--- config.mk ---
export PLATFORM = ihp-sg13g2
export DESIGN_NAME = muldiv_unit
export DESIGN_NICKNAME = d
export VERILOG_FILES = /design/src/rtl/muldiv_unit.sv
export SDC_FILE = /design/constraint.sdc
export NUM_CORES = 1
export LEC_CHECK = 0
export BUFFER_PORTS_ARGS = -buffer_cell sg13g2_buf_2
export CAP_MARGIN = 20
export CORE_MARGIN = 20
export CORE_UTILIZATION = 35
export DETAILED_ROUTE_END_ITERATION = 16
export SLEW_MARGIN = 10
export SYNTH_ARGS = -nofsm -noshare
export SYNTH_HDL_FRONTEND = slang
export SYNTH_SLANG_ARGS = --single-unit
--- constraint.sdc ---
create_clock -name clk -period 3.7 [get_ports clk]
set_input_delay 0.74 -clock clk [delete_from_list [all_inputs] [get_ports clk]]
set_output_delay 0.74 -clock clk [all_outputs]
set_load 0.05 [all_outputs]
--- src/rtl/muldiv_unit.sv ---
// Iterative radix-2 multiply/divide unit with HI/LO registers for the execute stage.
// Operands are latched as magnitudes; signs are re-applied in FIN.
module muldiv_unit #(
    parameter int unsigned WIDTH = 32
) (
    input  logic             clk,
    input  logic             reset,
    input  logic             start,
    input  logic [1:0]       op,
    input  logic [WIDTH-1:0] a,
    input  logic [WIDTH-1:0] b,
    input  logic             cancel,
    input  logic             hi_we,
    input  logic             lo_we,
    input  logic [WIDTH-1:0] wdata,
    output logic             busy,
    output logic             done,
    output logic [WIDTH-1:0] hi,
    output logic [WIDTH-1:0] lo
);
    localparam int unsigned CW = $clog2(WIDTH);
    localparam int unsigned W2 = 2 * WIDTH;
    localparam logic [CW-1:0] LAST = CW'(WIDTH - 1);

    typedef enum logic [1:0] {
        IDLE = 2'd0,
        CALC = 2'd1,
        FIN  = 2'd2
    } state_t;

    state_t           state;
    logic [CW-1:0]    count;
    logic             is_div;
    logic             neg_lo;
    logic             neg_hi;
    logic             div_zero;
    logic [WIDTH-1:0] acc;
    logic [WIDTH-1:0] sh;
    logic [WIDTH-1:0] opnd;

    logic             sgn;
    logic [WIDTH-1:0] mag_a;
    logic [WIDTH-1:0] mag_b;
    logic [WIDTH:0]   mul_sum;
    logic [WIDTH:0]   rem_shift;
    logic             rem_ge;
    logic [WIDTH-1:0] rem_diff;
    logic [W2-1:0]    prod;
    logic [W2-1:0]    prod_fix;
    logic [WIDTH-1:0] quot_fix;
    logic [WIDTH-1:0] rem_fix;

    assign busy  = (state != IDLE);
    assign sgn   = op[0];
    assign mag_a = (sgn && a[WIDTH-1]) ? (~a + WIDTH'(1)) : a;
    assign mag_b = (sgn && b[WIDTH-1]) ? (~b + WIDTH'(1)) : b;

    // Multiply: {acc,sh} is the shifting product, sh starts as the multiplier.
    // Divide: acc is the partial remainder, sh shifts dividend out and quotient in.
    always_comb begin
        mul_sum   = {1'b0, acc} + (sh[0] ? {1'b0, opnd} : (WIDTH + 1)'(0));
        rem_shift = {acc, sh[WIDTH-1]};
        rem_ge    = (rem_shift >= {1'b0, opnd});
        rem_diff  = rem_shift[WIDTH-1:0] - opnd;
        prod      = {acc, sh};
        prod_fix  = neg_lo ? (~prod + W2'(1)) : prod;
        quot_fix  = div_zero ? {WIDTH{1'b1}} : (neg_lo ? (~sh + WIDTH'(1)) : sh);
        rem_fix   = neg_hi ? (~acc + WIDTH'(1)) : acc;
    end

    always_ff @(posedge clk or posedge reset) begin
        if (reset) begin
            state    <= IDLE;
            count    <= '0;
            is_div   <= 1'b0;
            neg_lo   <= 1'b0;
            neg_hi   <= 1'b0;
            div_zero <= 1'b0;
            acc      <= '0;
            sh       <= '0;
            opnd     <= '0;
            hi       <= '0;
            lo       <= '0;
            done     <= 1'b0;
        end else begin
            done <= 1'b0;
            case (state)
                IDLE: begin
                    if (hi_we) hi <= wdata;
                    if (lo_we) lo <= wdata;
                    if (start && !cancel) begin
                        is_div   <= op[1];
                        neg_lo   <= sgn & (a[WIDTH-1] ^ b[WIDTH-1]);
                        neg_hi   <= sgn & a[WIDTH-1];
                        div_zero <= op[1] && (b == '0);
                        count    <= '0;
                        acc      <= '0;
                        if (op[1]) begin
                            sh   <= mag_a;
                            opnd <= mag_b;
                        end else begin
                            sh   <= mag_b;
                            opnd <= mag_a;
                        end
                        state <= CALC;
                    end
                end
                CALC: begin
                    if (cancel) begin
                        state <= IDLE;
                    end else begin
                        count <= count + CW'(1);
                        if (is_div) begin
                            acc <= rem_ge ? rem_diff : rem_shift[WIDTH-1:0];
                            sh  <= {sh[WIDTH-2:0], rem_ge};
                        end else begin
                            acc <= mul_sum[WIDTH:1];
                            sh  <= {mul_sum[0], sh[WIDTH-1:1]};
                        end
                        if (count == LAST) state <= FIN;
                    end
                end
                FIN: begin
                    state <= IDLE;
                    if (!cancel) begin
                        if (is_div) begin
                            hi <= rem_fix;
                            lo <= quot_fix;
                        end else begin
                            hi <= prod_fix[W2-1:WIDTH];
                            lo <= prod_fix[WIDTH-1:0];
                        end
                        done <= 1'b1;
                    end
                end
                default: state <= IDLE;
            endcase
        end
    end
endmodule

# Word level (Yosys, flattened, before mapping)
# Cells that the tools add are included.
[word_totals]
reg_bits = 172
inputBits = 104
elab_cells = 88
[op_classes]
add_sub_neg = 8
magnitude_cmp = 1
eq_ne = 9
n_mux = 35
n_bitwise = 8
reduce_logical = 15
[ops]
columns = ["operator", "count"]
rows = [
  ["$mux W32", 21],
  ["$pmux W32 S2", 4],
  ["$add A32 B1 Y32 const B", 4],
  ["$not A32 Y32", 4],
  ["$add A64 B1 Y64 const B", 1],
  ["$mux W64", 1],
  ["$not A64 Y64", 1],
  ["$add A32 B32 Y33", 1],
  ["$ge A33 B32 Y1", 1],
  ["$logic_not A32 Y1", 1],
  ["$sub A32 B32 Y32", 1],
  ["$mux W5", 2],
  ["$ne A2 B2 Y1 const B", 5],
  ["$pmux W5 S2", 1],
  ["$reduce_and A3 Y1", 3],
  ["$mux W2", 3],
  ["$reduce_bool A2 Y1", 3],
  ["$add A5 B1 Y5 const B", 1],
  ["$eq A5 B5 Y1 const B", 1],
  ["$logic_and A1 B1 Y1", 4],
  ["$pmux W2 S2", 1],
  ["$reduce_and A2 Y1", 2],
  ["$ne A3 B3 Y1 const B", 1],
  ["$and A1 B1 Y1", 2],
  ["other kinds (6)", 7],
]

# Longest topological paths before layout
# Gate-level depths: netlist of the first run.
[logic_depth]
ltp_word = 7
depth_mapped = 25
depth_no_buf = 16

# Worst setup path before layout of the first run
# Ideal clock, no wire load.
[synth_timing]
path_kind = "input to register"
startpoint = "in a[0]"
endpoint = "reg sh[30]"
setup_ns = 0.129
arrival_ns = 2.991
slack_ns = 0.580
stages = 21
path_buffers = 5
cell_sequence = "buf_4 -> nor4_2 -> nand2b_2 -> nor4_2 -> and4_1 -> buf_2 -> nand3b_1 -> nor4_2 -> nor2b_2 -> buf_4 -> nand3b_1 -> buf_4 -> or4_1 -> buf_2 -> nor4_2 -> nand2b_2 -> o21ai_1 -> xnor2_1 -> mux2_1 -> o21ai_1 -> a21oi_1"
[synth_between]
elab_chain_len = 6
[synth_lines]
columns = ["element", "line_no", "source"]
rows = [
  ["from (decl)", "10", "input logic [WIDTH-1:0] a,"],
  ["$not A32 Y32", "55", "assign mag_a = (sgn && a[WIDTH-1]) ? (~a + WIDTH'(1)) : a;"],
  ["$add A32 B1 Y32", "55", ""],
  ["$mux W32", "55", ""],
  ["$mux W32", "98", "if (op[1]) begin"],
  ["$mux W32", "91", "if (start && !cancel) begin"],
  ["$pmux W32 S2", "87", "case (state)"],
  ["to (signal assigned)", "99", "sh <= mag_a;"],
  ["to (signal assigned)", "102", "sh <= mag_b;"],
  ["to (signal assigned)", "115", "sh <= {sh[WIDTH-2:0], rem_ge};"],
  ["to (decl)", "38", "logic [WIDTH-1:0] sh;"],
]
# Every way passes these cells. The select of a mux whose other input is x is not followed.
# A chain may end at the register's enable or synchronous reset.

# Worst setup path after layout of the first run
[layout_timing]
startpoint = "reg sh[0]"
endpoint = "reg acc[31]"
[layout_between]
elab_chain_len = 5
[layout_lines]
columns = ["element", "line_no", "source"]
rows = [
  ["$mux W32", "61", "mul_sum = {1'b0, acc} + (sh[0] ? {1'b0, opnd} : (WIDTH + 1)'(0));"],
  ["$add A32 B32 Y33", "61", ""],
  ["$mux W32", "113", "if (is_div) begin"],
  ["$mux W32", "109", "if (cancel) begin"],
  ["$pmux W32 S2", "87", ""],
  ["to (signal assigned)", "114", "acc <= rem_ge ? rem_diff : rem_shift[WIDTH-1:0];"],
  ["to (signal assigned)", "117", "acc <= mul_sum[WIDTH:1];"],
  ["to (decl)", "37", "logic [WIDTH-1:0] acc;"],
]
# Every way passes these cells. The select of a mux whose other input is x is not followed.

==> flow_metrics.py, run 1 <==
metrics = {
    "status": {
        "status": "finished, violations left",
        "violations": "fanout limit",
    },
    "cts": {
        "clkSinkCount": 172,
        "clkLatencyLatePin_ns": 0.30,
        "path_clk_slew_ns": 0.02,
        "clock_path_buffers": 3,
        "cts_tree": "built",
        "root_buffer": "buf_16",
        "cts-hold-fix-buffers": 0,
        "postCtsResizedCells": 0,
        "htree_levels": 5,
        "postCtsSetupRepairBufs": 0,
        "cts-buffers-inserted": 49,
    },
    "final_layout": {
        "fin_util_pct": 39.6,
        "final_cell_mix": "259 x o21ai_1, 254 x nand2_1, 243 x a21oi_1",
        "syn2layout_area_growth_pct": 10.5,
        "fillerInstances": 5260,
        "final_net_count": 2621,
        "drive_gt1_share_pct": 10.5,
        "diodes": 0,
        "final_common_cell": "o21ai_1",
    },
    "worst_setup_path": {
        "worstPathCellList": "buf_1 -> nand2_1 -> a221oi_1 -> nand2_1 -> a221oi_1 -> o21ai_1 -> buf_1 -> a21oi_2 -> nor2_1 -> nor4_1 -> or2_1 -> a21o_1 -> a21o_1 -> a21oi_1 -> o21ai_1 -> a21o_1 -> nand4_1 -> nand3_1",
        "crit_path_frequent_cell": "a21o_1",
        "slowest_stage": "a221oi_1",
        "cpPeakStageDelay_ns": 0.47,
        "arrival_ns": 3.51,
        "reg2regPathDepth": 18,
        "path_max_fanout": 7,
        "critical-path-top-delay-family": "compound AO/OA/AOI/OAI gates",
        "start_kind": "register",
        "end_kind": "register",
        "worst-path-buf-inv": 2,
        "r2r-start": "sh[0]$_DFFE_PP0P_",
        "required_ns": 3.87,
        "rr_endpoint": "acc[31]$_DFFE_PP0P_",
        "r2r_slack_ns": 0.36,
        "critPathKind": "register to register",
    },
    "routing": {
        "drc": 0,
        "first_pass_iters": 5,
        "via_count": 17300,
        "wl_metal3_um": 34200,
        "totalWireLength_um": 81100,
        "metal2_length_um": 39800,
        "avgViaCountPerCell": 6.85,
        "postRouteAntennaNets": 0,
        "wl_per_cell_um": 32.1,
        "drt_iter0_markers": 1260,
        "wl_metal4_um": 7000,
    },
    "floorplanning": {
        "die_w_um": 330,
        "die-area_um2": 109000,
        "ios": 170,
        "coreArea_um2": 82100,
        "tap_cells": 0,
        "rows": 75,
        "initial_core_util_pct": 35.8,
        "fp.dieH_um": 330,
    },
    "sta": {
        "drv_fanout": 1,
        "slew_viol_final": 0,
        "period_share_pct": 90.3,
        "hold_viol": 0,
        "slew_headroom_pct": 78.9,
        "skew_ns": 0.0121,
        "setup_violations": 0,
        "fin_ws_ns": 0.358,
        "tightest_slew_ns": 0.529,
        "fin_setup_tns_ns": 0,
        "rsz0062_at_grt": "no",
        "final.min_clock_period_ns": 3.34,
        "max_freq_mhz": 299,
    },
    "place": {
        "place_ws_ns": 0.350,
        "numPortBuffers": 169,
        "post-dp-hpwl_um": 67100,
        "globalplace.congestion": 0.575,
    },
    "global_routing": {
        "grt_max_degree": 17,
        "grt_overflow": 0,
        "antenna_found_initial": 0,
        "grt_pass1_vias": 16600,
        "grt_usage_pct": 9.56,
        "grt_pass1_wl_um": 121000,
    },
    "logic_synthesis": {
        "synth.largest_area_cell": "dfrbpq_1",
        "syn_area_um2": 29400,
        "ys.flop_type": "dfrbpq_1",
        "syn_area_per_cell_um2": 12.6,
        "yosysWarnings": 1,
        "synth_seq_cells": 172,
        "syn_nets": 2444,
        "seq_area_frac_synth_pct": 28.7,
        "synth.area.top_cells": "dfrbpq_1 29%, xnor2_1 8.2%, o21ai_1 8.0%",
        "ys_types": 40,
        "synth.top_cell.area_share_pct": 28.7,
        "synthCells": 2340,
    },
    "power_and_ir_drop": {
        "p_leak_nw": 3260,
        "power.density_nw_per_um2": 328,
        "power.total_mw": 10.7,
        "ir_drop_uv": 9850,
    },
    "hold_path": {
        "hold_depth": 2,
        "worstHoldStart": "hi[25]$_DFFE_PP0P_",
        "hp-class": "register to register",
        "min_to": "hi[25]$_DFFE_PP0P_",
    },
    "job": {
        "drv_cap": 0,
    },
}
==> cells in the mapped netlist (7+ instances only) <==
master    number
and2_1        39
nand3b_1       7
and3_1        12
nor3_2         7
or2_1         13
or3_1          8
or4_1          7
buf_2         42
mux2_1        30
xor2_1        66
nand3_1       50
nand2_1      254
nor4_1        20
inv_1        116
nor2b_1       28
a221oi_1      64
buf_8         11
nor3_1        56
nor2_1       241
a21oi_1      243
buf_1        212
dfrbpq_1     172
buf_4         25
nor4_2        12
o21ai_1      259
a21o_1        57
nand2b_1      32
nand4_1       11
a22oi_1       52
xnor2_1      166
==> where the power goes <==
part | internal [mW] | switching (mW) | total, mW
logic | 1.64 | 2.75 | 4.39
registers | 3.11 | 0.450 | 3.56
clock network | 1.93 | 0.773 | 2.70
==> state kept, by name, summed over array words and instances, names as in the netlist <==
register  count
opnd         32
is_div        1
state         2
hi           32
count         5
div_zero      1
done          1
lo           32
sh           32
neg_lo        1
neg_hi        1
acc          32
==> through the flow <==
step / hold WS [ns] / area (um^2) / instances
2_1_floorplan: 0.263 / 29400 / 2340
3_3_place_gp: 0.276 / 30200 / 2466
3_5_place_dp: 0.278 / 30200 / 2466
4_1_cts: 0.285 / 32500 / 2527
5_1_grt: 0.299 / 32500 / 2527
6_report: 0.282 / 32500 / 2527
==> layout make-up <==
class	count	area (um^2)	share of cell area, %
clock buffers	49	2220	6.84
inverters	118	651	2.00
multi-input cells	1759	17700	54.6
repair buffers	417	3380	10.4
clock inverters	12	65.3	0.201
flip-flops and latches	172	8430	25.9
==> per-layer routing <==
layer / part of all wire [%] / GRT usage, %
Metal5: 0.049 / 0
Metal4: 8.6 / 1.17
Metal3: 42 / 14.6
Metal2: 49 / 23.4
==> how the worst max path moves through the flow <==
stage	cells after the start	slack, ns	start	end
floorplan	21	0.58	a[0]	sh[30]$_DFFE_PP0P_
global placement	17	0.39	a[0]	sh[30]$_DFFE_PP0P_
detailed placement	17	0.35	a[0]	sh[30]$_DFFE_PP0P_
CTS	18	0.41	sh[0]$_DFFE_PP0P_	acc[31]$_DFFE_PP0P_
global route	18	0.07	sh[0]$_DFFE_PP0P_	acc[31]$_DFFE_PP0P_
finish	18	0.36	sh[0]$_DFFE_PP0P_	acc[31]$_DFFE_PP0P_
==> cell families (layout without fill, tap and decap cells) <==
logic type | count (synthesis) | count (layout) | synth area share, %
buffers and inverters | 409 | 596 | 11.0
xor gates and xnor gates | 232 | 232 | 11.5
and+or+nand+nor | 816 | 816 | 23.7
AOI/OAI and AO/OA | 681 | 681 | 23.3
muxes | 30 | 30 | 1.85
DFF | 172 | 172 | 28.7
==> tightest hold or removal path, stage by stage, from the launching register on <==
cell      delay [ns]
dfrbpq_1        0.17
nand2_1         0.04
o21ai_1         0.04
Note: power is estimated with default switching activity, not from simulation.
==> inputs of run 2 (changes only) <==
- CORE_UTILIZATION: 35 -> 50
- GPL_TIMING_DRIVEN: not set -> 0
- PLACE_DENSITY: not set -> 0.72
==> run 2 against run 1 <==
  * Fmax down 5.6%
  * Power down 1.5%
  * Routed wire length up 13%
  * Largest power group unchanged
  * First-iteration DRC count up 36%
  * Utilization up 19 points
  * Clock power down 27%
  * Sequential power down 9.8%
  * Non-clock buffer count up 222
  * Worst hold slack worse by 0.0017 ns
  * The run still ends with fanout limit unresolved
==> flow_metrics.py, run 2 (synthesis results as in run 1) <==
metrics = {
    "floorplanning": {
        "coreArea_um2": 57600,
        "ios": 170,
        "fp.dieH_um": 283,
        "rows": 63,
        "die_w_um": 283,
        "die-area_um2": 79800,
        "tap_cells": 0,
        "initial_core_util_pct": 51.0,
    },
    "worst_setup_path": {
        "slowest_stage": "nor4_2",
        "r2r-start": "acc[0]$_DFFE_PP0P_",
        "endpoint": "acc[19]$_DFFE_PP0P_",
        "end_kind": "register",
        "r2r_slack_ns": 0.16,
        "cp_num_cells": 26,
        "arrival_ns": 3.78,
        "start_kind": "register",
        "critPathKind": "register to register",
        "reg2regPathDepth": 26,
        "critical-path-top-delay-family": "buffers and inverters",
        "cpPeakStageDelay_ns": 0.20,
        "critPathLaunch": "acc[0]$_DFFE_PP0P_",
        "worst-path-buf-inv": 10,
        "rr_endpoint": "acc[19]$_DFFE_PP0P_",
        "required_ns": 3.94,
        "path_max_fanout": 8,
    },
    "sta": {
        "period_share_pct": 95.7,
        "setup_violations": 0,
        "whs_ns": 0.280,
        "final.min_clock_period_ns": 3.54,
        "skew_ns": 0.00955,
        "hold_viol": 0,
        "drv_fanout": 1,
        "tightest_slew_ns": 0.420,
        "slew_headroom_pct": 83.2,
        "max_freq_mhz": 282,
        "slew_viol_final": 0,
    },
    "power_and_ir_drop": {
        "power.total_mw": 10.5,
        "power.density_nw_per_um2": 310,
        "p_leak_nw": 1660,
        "ir_drop_uv": 7450,
    },
    "routing": {
        "drc": 0,
        "postRouteAntennaNets": 0,
        "via_count": 18900,
        "wl_metal4_um": 10400,
        "drt_iter0_markers": 1710,
        "metal2_length_um": 40100,
        "first_pass_iters": 5,
        "wl_per_cell_um": 33.3,
        "avgViaCountPerCell": 6.86,
        "totalWireLength_um": 91700,
        "wl_metal3_um": 40800,
    },
    "cts": {
        "root_buffer": "buf_8",
        "cts-hold-fix-buffers": 0,
        "cts-buffers-inserted": 49,
        "htree_levels": 5,
        "clkLatencyLatePin_ns": 0.38,
        "clkSinkCount": 172,
        "cts_tree": "built",
        "clock_path_buffers": 3,
        "path_clk_slew_ns": 0.03,
    },
    "global_routing": {
        "grt_max_degree": 17,
        "grt_overflow": 0,
        "globalRoutemetal2Util_pct": 34.4,
        "grt_pass1_vias": 17900,
        "grt_pass1_wl_um": 134000,
        "grt_usage_pct": 14.7,
        "grt_busiest_layer": "Metal2",
        "grtUsagemetal3_pct": 23.4,
        "grt_use_metal4_pct": 1.95,
        "antenna_found_initial": 0,
    },
    "final_layout": {
        "diodes": 0,
        "final_common_cell": "buf_1",
        "fin_util_pct": 58.7,
        "drive_gt1_share_pct": 12.4,
        "regArea_um2": 8430,
        "fillerInstances": 3277,
        "multiInputGateArea_um2": 17800,
        "final_cell_mix": "393 x buf_1, 259 x o21ai_1, 254 x nand2_1",
        "final_net_count": 2843,
        "syn2layout_area_growth_pct": 15.1,
    },
    "hold_path": {
        "hp-class": "register to register",
    },
    "place": {
        "post-dp-hpwl_um": 76300,
        "globalplace.congestion": 0.575,
        "numPortBuffers": 155,
    },
    "status": {
        "violations": "fanout limit",
        "status": "finished, violations left",
    },
    "job": {
        "drv_cap": 0,
    },
}
==> run 2: power breakdown <==
group | internal [mW] | switching (mW)
combinational | 1.99 | 3.34
clock | 1.29 | 0.667
sequential | 3.10 | 0.111
==> run 2: stage by stage <==
| step | instances | area, um^2 | setup TNS, ns | setup slack (ns) |
|---|---|---|---|---|
| after floorplan | 2340 | 29400 | 0 | 0.580 |
| after global placement | 2495 | 30800 | 0 | 0.301 |
| after detailed placement | 2681 | 32200 | -0.0304 | -0.0211 |
| after CTS | 2744 | 33800 | 0 | 0.0763 |
| after global routing | 2749 | 33800 | -0.0893 | -0.0301 |
| final | 2749 | 33800 | 0 | 0.157 |
==> run 2: cell type report <==
| type | count | share of cell area, % |
|---|---|---|
| multi-input combinational | 1759 | 52.5 |
| sequential | 172 | 24.9 |
| timing repair buffer | 348 | 8.38 |
| buffer | 291 | 7.65 |
| clock buffer | 49 | 4.45 |
| inverter | 118 | 1.92 |
| clock inverter | 12 | 0.193 |
==> run 2: layer usage <==
layer	share of wire, %	vias to the layer above
Metal1	-	8825
Metal2	44	8763
Metal3	45	1238
Metal4	11	27
Metal5	0.39	-
==> run 2: worst min-delay path, stage by stage (launching register included) <==
cell and delay (ns):
dfrbpq_1 0.17, nand2_1 0.03, o21ai_1 0.04
==> run 2: repair_timing <==
action / 4_1_cts / 5_1_grt
gates resized for setup: 2 / 10
setup endpoints to repair: 11 / 28
pin swaps: 1 / 6
setup buffers: 2 / 5
==> run 2: how the worst min path moves through the flow <==
stage	start	depth (start not counted)	slack (ns)	endpoint
after floorplan	neg_hi$_DFFE_PP0P_	2	0.26	neg_hi$_DFFE_PP0P_
after CTS	hi[8]$_DFFE_PP0P_	2	0.29	hi[8]$_DFFE_PP0P_
final	hi[8]$_DFFE_PP0P_	2	0.28	hi[8]$_DFFE_PP0P_
after detailed placement	hi[11]$_DFFE_PP0P_	2	0.28	hi[11]$_DFFE_PP0P_
after global placement	hi[8]$_DFFE_PP0P_	2	0.27	hi[8]$_DFFE_PP0P_
after global routing	hi[8]$_DFFE_PP0P_	2	0.29	hi[8]$_DFFE_PP0P_
